[src/rtl/lsu_pkg.sv]
// Shared types and width constants for the RISC16 load/store unit and the
// core-side bus decode that must agree with it.
package lsu_pkg;

    typedef enum logic [1:0] {
        IDLE = 2'd0,
        WAIT = 2'd1,
        RESP = 2'd2
    } lsu_state_e;

    localparam int LSU_ERR_CNT_W    = 8;
    localparam int LSU_DEF_WORD_LEN = 16;
    localparam int LSU_DEF_ADDR_LEN = 10;
    localparam int LSU_MAX_RD_LAT   = 1;

    // The memory address must fit in a core word and the read latency must match a mem_data mode.
    function automatic bit lsu_cfg_ok(input int word_len, input int addr_len, input int rd_lat);
        return (addr_len >= 32'sd1) && (addr_len <= word_len) &&
               (rd_lat >= 32'sd0) && (rd_lat <= LSU_MAX_RD_LAT);
    endfunction

endpackage

[src/rtl/sat_counter.sv]
// Saturating up-counter with async active-low reset; holds at all-ones
// instead of wrapping.
module sat_counter #(
    parameter int p_WIDTH = 8
) (
    input  logic               i_clk,
    input  logic               i_rst_n,
    input  logic               i_inc,
    output logic [p_WIDTH-1:0] o_cnt
);

    localparam logic [p_WIDTH-1:0] cnt_max_c = {p_WIDTH{1'b1}};
    localparam logic [p_WIDTH-1:0] cnt_one_c = p_WIDTH'(1);

    logic [p_WIDTH-1:0] cnt_r;

    // Count register: increment on request unless already saturated.
    always_ff @(posedge i_clk or negedge i_rst_n) begin
        if (!i_rst_n) begin
            cnt_r <= {p_WIDTH{1'b0}};
        end else if (i_inc && (cnt_r != cnt_max_c)) begin
            cnt_r <= cnt_r + cnt_one_c;
        end else begin
            cnt_r <= cnt_r;
        end
    end

    assign o_cnt = cnt_r;

endmodule

[src/rtl/mem_lsu.sv]
// Load/store unit in front of mem_data: one request at a time, absorbs the
// memory read latency, holds the response, rejects out-of-range addresses.
module mem_lsu
    import lsu_pkg::*;
#(
    parameter int p_WORD_LEN = LSU_DEF_WORD_LEN,
    parameter int p_ADDR_LEN = LSU_DEF_ADDR_LEN,
    parameter int p_RD_LAT   = 0
) (
    input  logic                     i_clk,
    input  logic                     i_rst_n,
    input  logic                     i_req_valid,
    output logic                     o_req_ready,
    input  logic                     i_req_we,
    input  logic [p_WORD_LEN-1:0]    i_req_addr,
    input  logic [p_WORD_LEN-1:0]    i_req_wdata,
    output logic                     o_rsp_valid,
    input  logic                     i_rsp_ready,
    output logic [p_WORD_LEN-1:0]    o_rsp_rdata,
    output logic                     o_rsp_err,
    output logic                     o_mem_wr_en,
    output logic [p_ADDR_LEN-1:0]    o_mem_addr,
    output logic [p_WORD_LEN-1:0]    o_mem_wr_data,
    input  logic [p_WORD_LEN-1:0]    i_mem_rd_data,
    output logic [LSU_ERR_CNT_W-1:0] o_err_cnt
);

    generate
        if (!lsu_cfg_ok(p_WORD_LEN, p_ADDR_LEN, p_RD_LAT)) begin : g_bad_cfg
            $error("mem_lsu: p_RD_LAT must be 0 or 1 and p_ADDR_LEN must not exceed p_WORD_LEN");
        end
    endgenerate

    localparam logic                  rd_sync_c = (p_RD_LAT == 32'sd1);
    localparam logic [p_WORD_LEN-1:0] zero_word_c = {p_WORD_LEN{1'b0}};

    lsu_state_e              state_r;
    lsu_state_e              next_state_s;
    logic                    accept_s;
    logic                    oor_s;
    logic [p_ADDR_LEN-1:0]   addr_r;
    logic [p_WORD_LEN-1:0]   rdata_r;
    logic                    err_r;

    // Any bit above the memory address range marks the request out of range.
    assign oor_s    = ((i_req_addr >> p_ADDR_LEN) != zero_word_c);
    assign accept_s = i_req_valid && (state_r == IDLE);

    // State register.
    always_ff @(posedge i_clk or negedge i_rst_n) begin
        if (!i_rst_n) begin
            state_r <= IDLE;
        end else begin
            state_r <= next_state_s;
        end
    end

    // Next-state decode: only in-range loads on a registered memory detour via WAIT.
    always_comb begin
        next_state_s = state_r;
        case (state_r)
            IDLE: begin
                if (!accept_s) begin
                    next_state_s = IDLE;
                end else if (i_req_we || oor_s || !rd_sync_c) begin
                    next_state_s = RESP;
                end else begin
                    next_state_s = WAIT;
                end
            end
            WAIT: next_state_s = RESP;
            RESP: begin
                if (i_rsp_ready) begin
                    next_state_s = IDLE;
                end else begin
                    next_state_s = RESP;
                end
            end
            default: next_state_s = IDLE;
        endcase
    end

    // Request latch and held response; cleared when the core consumes it.
    always_ff @(posedge i_clk or negedge i_rst_n) begin
        if (!i_rst_n) begin
            addr_r  <= {p_ADDR_LEN{1'b0}};
            rdata_r <= zero_word_c;
            err_r   <= 1'b0;
        end else begin
            case (state_r)
                IDLE: begin
                    if (accept_s) begin
                        addr_r <= i_req_addr[p_ADDR_LEN-1:0];
                        err_r  <= oor_s;
                        if (i_req_we || oor_s || rd_sync_c) begin
                            rdata_r <= zero_word_c;
                        end else begin
                            rdata_r <= i_mem_rd_data;
                        end
                    end
                end
                WAIT: begin
                    rdata_r <= i_mem_rd_data;
                    err_r   <= 1'b0;
                end
                RESP: begin
                    if (i_rsp_ready) begin
                        rdata_r <= zero_word_c;
                        err_r   <= 1'b0;
                    end
                end
                default: begin
                    rdata_r <= zero_word_c;
                    err_r   <= 1'b0;
                end
            endcase
        end
    end

    sat_counter #(
        .p_WIDTH (LSU_ERR_CNT_W)
    ) u_err_cnt (
        .i_clk   (i_clk),
        .i_rst_n (i_rst_n),
        .i_inc   (accept_s && oor_s),
        .o_cnt   (o_err_cnt)
    );

    assign o_req_ready   = (state_r == IDLE);
    assign o_rsp_valid   = (state_r == RESP);
    assign o_rsp_rdata   = rdata_r;
    assign o_rsp_err     = err_r;
    assign o_mem_addr    = (state_r == IDLE) ? i_req_addr[p_ADDR_LEN-1:0] : addr_r;
    assign o_mem_wr_data = i_req_wdata;
    // Gating with reset keeps a store still waiting for its accept edge from ever landing.
    assign o_mem_wr_en   = accept_s && i_req_we && !oor_s && i_rst_n;

endmodule
[config.mk]
export PLATFORM = ihp-sg13g2
export DESIGN_NAME = mem_lsu
export DESIGN_NICKNAME = d
export VERILOG_FILES = /design/src/rtl/lsu_pkg.sv /design/src/rtl/sat_counter.sv /design/src/rtl/mem_lsu.sv
export SDC_FILE = /design/constraint.sdc
export NUM_CORES = 1
export LEC_CHECK = 0
export ABC_AREA = 1
export BUFFER_PORTS_ARGS = -buffer_cell sg13g2_buf_2
export CAP_MARGIN = 20
export CORE_AREA = 18 18 108 111
export CTS_CLUSTER_DIAMETER = 40
export DETAILED_ROUTE_END_ITERATION = 16
export DIE_AREA = 0 0 126 129
export PLACE_DENSITY = 0.83
export SYNTH_ARGS = -nofsm -noshare
export SYNTH_HDL_FRONTEND = slang
export SYNTH_SLANG_ARGS = --single-unit
[constraint.sdc]
create_clock -name i_clk -period 1.05 [get_ports i_clk]
set_input_delay 0.105 -clock i_clk [delete_from_list [all_inputs] [get_ports i_clk]]
set_output_delay 0.105 -clock i_clk [all_outputs]
set_load 0.02 [all_outputs]
---- Word level (Yosys, flattened, before mapping) ----
Index checks and enable logic that the tools add are counted.
word-level totals
  output and inout port bits .............. 54
  flip-flop bits (word level) ............. 37
cells by class
  muxes and demuxes ....................... 11
  reductions and logical operators ........ 12
  add/sub/neg operators ................... 1
  eq/ne operators ......................... 5
operators with widths
  operator             number
  $mux 16              3
  $pmux 16 s3          1
  $reduce_bool 16->1   1
  $mux 10              1
  $add 8x1->8 const B  1
  $ne 8x8->1 const B   1
  $logic_and 1x1->1    6
  $pmux 2 s3           1
  $mux 2               2
  $ne 2x1->1 const B   2
  $reduce_and 2->1     2
  $eq 2x1->1 const B   1
  $eq 2x2->1 const B   1
  $logic_not 2->1      1
  $mux 1               2
  $pmux 1 s2           1
  $logic_not 1->1      1
  $logic_or 1x1->1     1

---- Longest topological paths before layout ----
Gate-level depths: netlist (run 1).
  word-level depth ........................ 5
  mapped depth ............................ 7
  mapped depth without buffers ............ 7

---- Modules after synthesis ----
Synthesis (run 1) repeated with hierarchy kept, for this count alone.
second synthesis, totals
  cell total of the unflattened synthesis .. 237
  area, all modules ....................... 3,423.8 um^2
by module, submodules not included
  module       cells each  times used  sequential area each (um^2)  area each (um^2)
  mem_lsu      184         1           1,371.7                      2,650.8
  sat_counter  53          1           391.9                        772.9

---- Worst setup path after synthesis (run 1) ----
No wires, ideal clock.
  path type ............................... reg-to-output
  start ................................... register state_r[1]
  end ..................................... output port o_mem_wr_en
  arrival ................................. 1,007 ps
  slack ................................... -62 ps
  stages on the path, launching flop included .. 6
  path through ............................ dfrbpq_1 -> inv_1 -> nand2_2 -> inv_1 -> buf_1 -> and4_1
on the way
  cells in the longest elaborated chain, start to end .. 5
ends and longest elaborated chain
  item                            line            source
  from (decl)                     mem_lsu.sv:37   lsu_state_e state_r;
  from (signal assigned)          mem_lsu.sv:54   state_r <= next_state_s;
  $logic_not 2->1                 --
  net o_req_ready                 mem_lsu.sv:13   output logic o_req_ready,
  $logic_and 1x1->1               mem_lsu.sv:47   assign accept_s = i_req_valid && (state_r == IDLE);
  $logic_and 1x1->1 (3 in a row)  mem_lsu.sv:136  assign o_mem_wr_en = accept_s && i_req_we && !oor_s && i_rst_n;
  to (decl)                       mem_lsu.sv:21   output logic o_mem_wr_en,
The timed path passes the listed nets, and every way through them passes these cells.

---- Worst setup path in the final report (run 1) ----
  start ................................... register state_r[1]
  end ..................................... output port o_mem_wr_en
on the way
  cells in the longest elaborated chain, start to end .. 5
ends and longest elaborated chain
  item                            line
  $logic_not 2->1                 mem_lsu.sv:47
  $logic_and 1x1->1               mem_lsu.sv:47
  $logic_and 1x1->1 (3 in a row)  mem_lsu.sv:136
Every way passes these cells.

==> results of run 1 <==
## power breakdown
part           internal, W  total, W  switching, W
Combinational     0.000323  0.000724      0.000401
Sequential         0.00209   0.00217     0.0000768
Clock             0.000357  0.000689      0.000332
Total              0.00277   0.00358      0.000810
## stage by stage
step / setup WS [ns] / area, µm² / util, %
2_1_floorplan: -0.00591 / 3200 / -
3_5_place_dp: 0.0478 / 3890 / 47.7
3_3_place_gp: 0.0872 / 3890 / 47.7
5_1_grt: -0.0305 / 4240 / 52.1
6_report: 0.0337 / 4240 / 52.1
4_1_cts: 0.00786 / 4120 / 50.5
## worst max path at each step
| stage | end | from | cells after the start |
|---|---|---|---|
| CTS | o_mem_addr[0] | state_r[1]$_DFF_PN0_ | 5 |
| global route | o_mem_wr_en | state_r[1]$_DFF_PN0_ | 6 |
| global placement | u_err_cnt.o_cnt[6]$_DFFE_PN0P_ | i_req_addr[10] | 9 |
| finish | o_mem_wr_en | state_r[1]$_DFF_PN0_ | 6 |
| floorplan | u_err_cnt.o_cnt[0]$_DFFE_PN0P_ | u_err_cnt.o_cnt[0]$_DFFE_PN0P_ | 5 |
| detailed placement | u_err_cnt.o_cnt[6]$_DFFE_PN0P_ | i_req_addr[10] | 9 |
## sequential cells by signal, summed over array words and instances (netlist names)
| register | count |
|---|---|
| o_rsp_err | 1 |
| o_rsp_rdata | 16 |
| state_r | 1 |
| u_err_cnt.o_cnt | 8 |
| addr_r | 10 |
## metal layers
metal | track usage (%) | part of all wire [%] | wire, µm
Metal2 | 15.2 | 52 | 3660
Metal3 | 10.4 | 47 | 3320
Metal4 | 0.0304 | 0.58 | 41
Metal5 | 0 | 0 | 0
## logic make-up (layout without fill, tap and decap cells)
family,after synthesis,after routing
simple gates,71,71
buf+inv,58,161
compound gates,44,44
flops,36,36
xor+xnor,3,3
## repair_timing
| action | CTS | global route |
|---|---|---|
| pin swaps | 1 | 5 |
| setup buffers | 2 | 9 |
| endpoints found under the setup margin | 5 | 13 |
| resized for setup | 7 | 10 |
## layout by cell type (no fill, tap or decap)
master and n:
a21o_1 1, a21oi_1 3, and4_1 1, buf_1 31, buf_2 76, buf_4 11
buf_8 5, dfrbpq_1 32, dfrbpq_2 4, inv_1 36, inv_2 1, inv_4 1
nand2_1 27, nand2_2 4, nand3_1 30, nand4_1 1, nor2_1 2, nor2_2 1
nor2b_1 2, nor2b_2 1, nor3_1 1, nor3_2 1, o21ai_1 40, xnor2_1 1
xor2_1 2
## area by class of cell
cell class,count,share of cell area (%)
inverters,34,4.53
repair buffers,111,24.5
multi-input cells,118,25.1
clock inverters,4,0.513
clock buffers,12,3.59
flip-flops and latches,36,41.7
==> flow_summary.ini, run 1 <==
[critical_path]
worstSetupPathType = flop to primary output
rr_worst_depth = 8
crit_top_cell = buf_8
slowest_delay_ns = 0.23
crit_path_cell_trace = inv_4, nand2_2, inv_2, buf_8, and4_1, buf_8
reg2reg_slack_ns = 0.07
endpoint_kind = primary output
worst_path_dominant_cell_family = buffers and inverters
cp.required_ns = 0.94
crit_buf_inv = 4
critPathArrivalTime_ns = 0.91
startpoint_type = flop
crit_fanout = 4
critPathSlowestCell = dfrbpq_2
r2r-start = state_r[1]$_DFF_PN0_
timing.rr.end = o_rsp_rdata[11]$_DFFE_PN0P_

[floorplanning]
rows = 24
die-area_um2 = 16300
nWellTaps = 0
boundaryPins = 107
start_util_pct = 39.1
chipWidth_um = 126
die_h_um = 129
core_um2 = 8140

[synth]
synth_cells = 212
synth_comb_area_leader = simple AND/OR/NAND/NOR gates
synthXorXnorAreaFrac_pct = 1.37
post-synth-top-count-cell = o21ai_1
yosys-top-cells-count = o21ai_1 (40), dfrbpq_1 (36), inv_1 (34)
synth_cell_types = 20
yosys.area.top_type = dfrbpq_1
ys_seq_area_share_pct = 55.4
avgSynthCellArea_um2 = 15.0
yosys.area.top_type_share_pct = 55.4
syn_area_um2 = 3190
synthMuxAreaShare_pct = 0
synth_area_leaders = dfrbpq_1 (55%), o21ai_1 (11%), nand3_1 (8.5%), nand2_1 (6.6%), inv_1 (5.8%)
synth-compound-area-share_pct = 12.6
syn-num-nets = 265
yosysWarnings = 1
synth-seq-cells = 36
synth-main-ff-cell = dfrbpq_1
synth_simple_gate_area_share_pct = 19.2

[cts]
root_buffer = buf_4
cts.htree.levels = 3
cts_hold_buf = 0
cts_sinks = 36
cts_tree = done
clk_pin_slew_worst_paths_ns = 0.04
clk_latency_ns = 0.22
clockBufferDepth = 2
numCtsBuffers = 9

[flow_run]
drv_cap = 0

[routing]
vias = 1576
wire_per_inst_um = 22.3
drt_iter0_markers = 74
routed_wl_um = 7020
ant_nets = 0
drt_drc_violations_left = 0
drt_first_pass_iters = 5
via_per_inst = 5.00

[placed_design]
dp_hpwl_um = 5650
globalplace.congestion = 0.581
dp_cells = 288
place.port_buffers = 74

[final_layout]
drive_above_1_share_pct = 33.3
final_cells = 315
nets = 363
layout.area.seq_um2 = 1770
fill_cells = 486
antenna_cells = 0
multi_input_area_um2 = 1070
area_delta_synth_final_pct = 33.1

[sta]
layout_min_cycle_time_ns = 1.02
fmax_ghz = 0.984
drv_fanout = 0
finalSetupViolCount = 0
setup_tns_ns = 0
fin_crit_sh_pct = 96.8
skew_ns = 0.00425
hold_viol_final = 0
slew_headroom_pct = 90.8
drv_slew = 0
rsz0062_at_grt = true
worstMarginPinSlew_ns = 0.231
whs_ns = 0.0277

[power]
p_total_w = 0.00358
power.density_nw_per_um2 = 844
p_leak_nw = 267
peakVddDrop_mv = 7.95

[grt]
overflow = 0
first_global_vias = 1680
grt_max_degree = 9
gr-usage-all-layers_pct = 6.24
antenna_found_initial = 0
grt_pass1_wl_um = 10700

[status]
status = finished, final reports clean

[worst_hold_path]
min_path_cells = 2
hold_class = input pin to flop
hp-start = i_rsp_ready
hold-path-endpoint = state_r[1]$_DFF_PN0_
Power figures use the tool's default switching activity.
==> run 2: changes to the inputs <==
--- a/config.mk
+++ b/config.mk
@@ -6,13 +6,13 @@
 export NUM_CORES = 1
 export LEC_CHECK = 0
 export ABC_AREA = 1
-export BUFFER_PORTS_ARGS = -buffer_cell sg13g2_buf_2
 export CAP_MARGIN = 20
-export CORE_AREA = 18 18 108 111
+export CORE_AREA = 18 18 92 95
 export CTS_CLUSTER_DIAMETER = 40
 export DETAILED_ROUTE_END_ITERATION = 16
-export DIE_AREA = 0 0 126 129
-export PLACE_DENSITY = 0.83
+export DIE_AREA = 0 0 110 113
+export DONT_BUFFER_PORTS = 1
+export PLACE_DENSITY = 0.86
 export SYNTH_ARGS = -nofsm -noshare
 export SYNTH_HDL_FRONTEND = slang
 export SYNTH_SLANG_ARGS = --single-unit
==> constraint.sdc (replaced) <==
create_clock -name i_clk -period 1 [get_ports i_clk]
set_input_delay 0.1 -clock i_clk [delete_from_list [all_inputs] [get_ports i_clk]]
set_output_delay 0.1 -clock i_clk [all_outputs]
set_load 0.02 [all_outputs]
==> run 2 against run 1 <==
The run now ends with fanout limit unresolved. Clock skew grew 0.00088 ns. Setup slack got worse by 0.021 ns. Count of clock-buffer cells in the layout unchanged. Design area is 7.0% lower. Cell count fell by 16%. Flip-flop and latch count stayed put. Total power rose by 2.7%. Routed wire length up 0.50%. Sequential power up 4%. Critical path depth unchanged. Utilization increased by 19 points. Critical path type is now flop to flop.
==> flow_summary.ini, run 2 (synthesis results as in run 1) <==
[critical_path]
critPathSlowestCell = dfrbpq_2
reg2reg_slack_ns = 0.01
r2r-start = u_err_cnt.o_cnt[0]$_DFFE_PN0P_
cp.required_ns = 1.11
worstSetupPathType = flop to flop
timing.rr.end = u_err_cnt.o_cnt[6]$_DFFE_PN0P_
crit_path_cell_trace = nand3_1, nor3_2, nand3_1, nand2_2, buf_1, a21oi_1
slowest_delay_ns = 0.19
endpoint_kind = flop
startpoint_type = flop
crit_fanout = 7
critPathArrivalTime_ns = 1.10
crit_top_cell = nand3_1
rr_worst_depth = 6

[grt]
first_global_vias = 1505
overflow = 0
grt_max_degree = 38
antenna_found_initial = 0
grt_pass1_wl_um = 10500
gr-usage-all-layers_pct = 8.17

[power]
combPwrFrac_pct = 18.6
peakVddDrop_mv = 7.69
p_switching_w = 0.000842
p_total_w = 0.00367
p_leak_nw = 128
switching_share_pct = 22.9
seq_power_share_pct = 61.4
power.density_nw_per_um2 = 932
p_int_w = 0.00283
pwr-share-clk_pct = 20.0

[sta]
worstMarginPinSlew_ns = 0.280
drv_slew = 0
hold_viol_final = 0
rsz0062_at_grt = true
drv_fanout = 1
layout_min_cycle_time_ns = 0.987
fmax_ghz = 1.01
finalSetupViolCount = 0
slew_headroom_pct = 88.8
fin_crit_sh_pct = 98.7
setup_tns_ns = 0
skew_ns = 0.00513

[cts]
root_buffer = buf_4
clk_pin_slew_worst_paths_ns = 0.04
cts_sinks = 36
clockBufferDepth = 2
numCtsBuffers = 9
clk_latency_ns = 0.23
cts.htree.levels = 3
cts_tree = done

[status]
status = finished, violations left
violations = fanout limit

[floorplanning]
die_h_um = 113
rows = 20
core_um2 = 5550
nWellTaps = 0
chipWidth_um = 110
boundaryPins = 107
die-area_um2 = 12400
start_util_pct = 57.4

[worst_hold_path]
hold-path-endpoint = addr_r[7]$_DFFE_PN0P_
hp-start = i_req_addr[7]
min_path_cells = 2
hold_class = input pin to flop

[final_layout]
final_cell_mix = o21ai_1 (40), inv_1 (36), dfrbpq_1 (32)
drive_above_1_share_pct = 12.8
area_delta_synth_final_pct = 23.8
largest_reg_flops = 16
nets = 314
antenna_cells = 0
final_common_cell = o21ai_1

[placed_design]
dp_hpwl_um = 4870
place.port_buffers = 0
globalplace.congestion = 0.569

[routing]
wl_metal2_um = 3990
wire_per_inst_um = 26.5
drt_first_pass_iters = 4
vias = 1541
maxUsedRoutingLayer = Metal4
route.metal3.wl_um = 2840
drt_iter0_markers = 83
via_per_inst = 5.79
drt_drc_violations_left = 0
route.metal4.wl_um = 221
ant_nets = 0
routed_wl_um = 7060

[flow_run]
drv_cap = 0
==> run 2: power groups by stage <==
stage / clock network [W] / logic, W / registers [W]
2_1_floorplan: 0 / 0.000359 / 0.00235
3_3_place_gp: 0 / 0.000554 / 0.00228
3_5_place_dp: 0 / 0.000571 / 0.00228
4_1_cts: 0.000742 / 0.000625 / 0.00226
5_1_grt: 0.000811 / 0.000748 / 0.00227
6_report: 0.000734 / 0.000684 / 0.00226
==> run 2: worst max-delay path by stage <==
stage | startpoint | endpoint | slack (ns)
floorplan | u_err_cnt.o_cnt[0]$_DFFE_PN0P_ | u_err_cnt.o_cnt[0]$_DFFE_PN0P_ | -0.06
global placement | state_r[1]$_DFF_PN0_ | o_rsp_rdata[9]$_DFFE_PN0P_ | 0.005
finish | u_err_cnt.o_cnt[0]$_DFFE_PN0P_ | u_err_cnt.o_cnt[6]$_DFFE_PN0P_ | 0.01
global route | u_err_cnt.o_cnt[0]$_DFFE_PN0P_ | u_err_cnt.o_cnt[2]$_DFFE_PN0P_ | -0.04
detailed placement | u_err_cnt.o_cnt[0]$_DFFE_PN0P_ | u_err_cnt.o_cnt[3]$_DFFE_PN0P_ | -0.05
CTS | state_r[1]$_DFF_PN0_ | o_mem_addr[3] | 0.00004
==> run 2: cell type report <==
class                           count  area, µm²
Clock buffer                       12        152
Clock inverter                      4       21.8
Fill cell                         254       1610
Inverter                           34        192
Multi-Input combinational cell    118       1070
Sequential cell                    36       1770
Timing Repair Buffer               62        740
==> run 2: stage by stage <==
step | hold WS (ns) | area [µm²] | worst slack (ns) | util [%] | instances
after floorplan | 0.183 | 3200 | -0.0559 | - | 212
after global placement | 0.184 | 3270 | 0.00529 | 58.8 | 218
after detailed placement | 0.196 | 3270 | -0.0547 | 58.8 | 218
after CTS | -0.0279 | 3800 | 0.0000424 | 68.5 | 257
after global routing | 0.0000515 | 3940 | -0.0389 | 71.0 | 266
final | 0.00914 | 3940 | 0.0127 | 71.0 | 266
==> run 2: layer usage <==
metal	vias up	GRT usage, %
Metal1	801	-
Metal2	701	23.8
Metal3	39	10.8
Metal4	0	0.162
Metal5	-	0
==> run 2: timing repair <==
action / CTS / global route
hold buffers: 21 / 3
hold endpoints to repair: 57 / 38
endpoints found under the setup margin: 14 / 28
resized for setup: 2 / 9
setup buffers: 2 / 7
pin swaps: 2 / 8
==> run 2: critical path: cells and delay by family (launching register included) <==
| family | cells | cell delay (ns) |
|---|---|---|
| compound gates | 1 | 0.06 |
| flops | 1 | 0.19 |
| buf+inv | 1 | 0.09 |
| simple gates | 4 | 0.53 |
==> run 3: changes to the inputs <==
--- a/config.mk
+++ b/config.mk
@@ -6,7 +6,6 @@
 export NUM_CORES = 1
 export LEC_CHECK = 0
 export ABC_AREA = 1
-export CAP_MARGIN = 20
 export CORE_AREA = 18 18 92 95
 export CTS_CLUSTER_DIAMETER = 40
 export DETAILED_ROUTE_END_ITERATION = 16
==> constraint.sdc (replaced) <==
create_clock -name i_clk -period 1 [get_ports i_clk]
set_input_delay 0.2 -clock i_clk [delete_from_list [all_inputs] [get_ports i_clk]]
set_output_delay 0.2 -clock i_clk [all_outputs]
set_load 0.02 [all_outputs]
==> run 3 against run 2 <==
The flow finishes with violations (setup timing). Count of clock-buffer cells in the layout stayed put. Setup slack worse by 0.074 ns. Critical path depth is 3 lower. Global-route usage is 0.90 points lower. Clock skew is 0.00057 ns lower. Design area is 8.1% lower. Fmax is 6.9% lower. Largest cell class unchanged. Combinational power is 3.4% lower. Highest routed layer unchanged. Die area stayed put. Worst hold slack better by 0.057 ns.
==> flow_summary.ini, run 3 (synthesis results as in run 1) <==
[status]
status = finished, violations left
violations = setup timing

[sta]
setup_tns_ns = -0.120
hold_viol_final = 0
final.setup.worst_slack_ns = -0.0610
fin_crit_sh_pct = 106
rsz0062_at_grt = true
slew_headroom_pct = 88.0
finalSetupViolCount = 5
drv_fanout = 0
fmax_ghz = 0.942
layout_min_cycle_time_ns = 1.06
skew_ns = 0.00457
worstMarginPinSlew_ns = 0.300
drv_slew = 0

[cts]
cts_hold_buf = 0
numCtsBuffers = 9
cts_tree = done
root_buffer = buf_4
clockBufferDepth = 2
clk_latency_ns = 0.22
cts_sinks = 36
clk_pin_slew_worst_paths_ns = 0.04
cts.htree.levels = 3

[placed_design]
dp_hpwl_um = 4980
dpl_worst_slack_ns = -0.0188
globalplace.congestion = 0.578
place.port_buffers = 0

[critical_path]
critPathArrivalTime_ns = 0.86
endpoint_kind = primary output
worst_path_dominant_cell_family = compound AO/OA/AOI/OAI gates
timing.rr.end = u_err_cnt.o_cnt[6]$_DFFE_PN0P_
startpoint_type = flop
crit_buf_inv = 2
reg2reg_slack_ns = 0.05
slowest_delay_ns = 0.26
rr_worst_depth = 6
r2r-start = u_err_cnt.o_cnt[1]$_DFFE_PN0P_
crit_fanout = 8
critPathSlowestCell = o21ai_1
crit_cells = 3
crit_path_cell_trace = buf_8, buf_16, o21ai_1
cp.required_ns = 0.80
worstSetupPathType = flop to primary output

[grt]
gr-usage-all-layers_pct = 7.26
grt_pass1_wl_um = 9590
first_global_vias = 1451
antenna_found_initial = 0
overflow = 0
grt_max_degree = 38

[final_layout]
final_cell_mix = o21ai_1 (40), inv_1 (36), dfrbpq_1 (32)
antenna_cells = 0
fill_cells = 280
area_delta_synth_final_pct = 13.7
largest_reg_flops = 16
utilization_pct = 65.3
drive_above_1_share_pct = 18.5
nets = 291
final_common_cell = o21ai_1

[routing]
wire_per_inst_um = 26.6
via_per_inst = 5.90
ant_nets = 0
vias = 1434
route.metal4.wl_um = 98
drt_iter0_markers = 58
drt_first_pass_iters = 5
route.metal3.wl_um = 2850
wl_metal2_um = 3520
routed_wl_um = 6470
drt_drc_violations_left = 0

[floorplanning]
boundaryPins = 107
nWellTaps = 0
start_util_pct = 57.4
die_h_um = 113
die-area_um2 = 12400
core_um2 = 5550
rows = 20
chipWidth_um = 110

[flow_run]
drv_cap = 0

[power]
p_leak_nw = 140
peakVddDrop_mv = 12.1
power.density_nw_per_um2 = 1010

[worst_hold_path]
hold_class = input pin to asynchronous set/reset pin
[run 3: cell type report]
cell class	instances	area, µm²	area share, %
inverters	34	192	5.31
flip-flops and latches	36	1770	48.9
clock inverters	4	21.8	0.601
repair buffers	39	401	11.1
multi-input cells	118	1090	29.9
clock buffers	12	152	4.21
[run 3: per-layer routing]
layer / track usage [%] / share of wire (%)
Metal5: 0 / 0
Metal4: 0.0405 / 1.5
Metal3: 11.2 / 44
Metal2: 19.0 / 54
[run 3: worst max path at each step]
stage,to,start,slack (ns)
CTS,o_mem_addr[8],state_r[1]$_DFF_PN0_,-0.06
global route,o_mem_addr[8],state_r[1]$_DFF_PN0_,-0.11
detailed placement,o_rsp_rdata[2]$_DFFE_PN0P_,i_req_addr[12],-0.02
floorplan,u_err_cnt.o_cnt[0]$_DFFE_PN0P_,u_err_cnt.o_cnt[0]$_DFFE_PN0P_,-0.06
finish,o_mem_addr[8],state_r[1]$_DFF_PN0_,-0.06
global placement,o_rsp_rdata[15]$_DFFE_PN0P_,i_req_addr[10],0.007
[run 3: worst reg2reg max path, stage delays in order (launching register included)]
cell and delay [ns]:
dfrbpq_2 0.19, nand3_1 0.13, nor3_2 0.14, nand3_1 0.16, nand2_2 0.10, buf_1 0.09
a21oi_1 0.05
[run 3: power breakdown]
group | internal, W | switching, W | total (W)
clock network | 0.000375 | 0.000343 | 0.000718
registers | 0.00219 | 0.0000686 | 0.00226
logic | 0.000257 | 0.000404 | 0.000661
total | 0.00283 | 0.000816 | 0.00364
[run 3: through the flow]
step | instance area, µm² | power [W] | std cells | hold WS [ns]
after floorplan | 3200 | 0.00271 | 212 | 0.268
after CTS | 3540 | 0.00363 | 239 | 0.0587
after global routing | 3620 | 0.00379 | 243 | 0.0537
final | 3620 | 0.00364 | 243 | 0.0659
after global placement | 3310 | 0.00285 | 222 | 0.280
after detailed placement | 3310 | 0.00288 | 222 | 0.282
[run 3: repair_timing]
action                                 in CTS  in global routing
pin swaps                                   2                  9
resized for setup                          13                 13
setup endpoints to repair                  11                 18
cloned                                      0                  0
setup buffers                               1                  4
endpoints found under the hold margin       0                  0
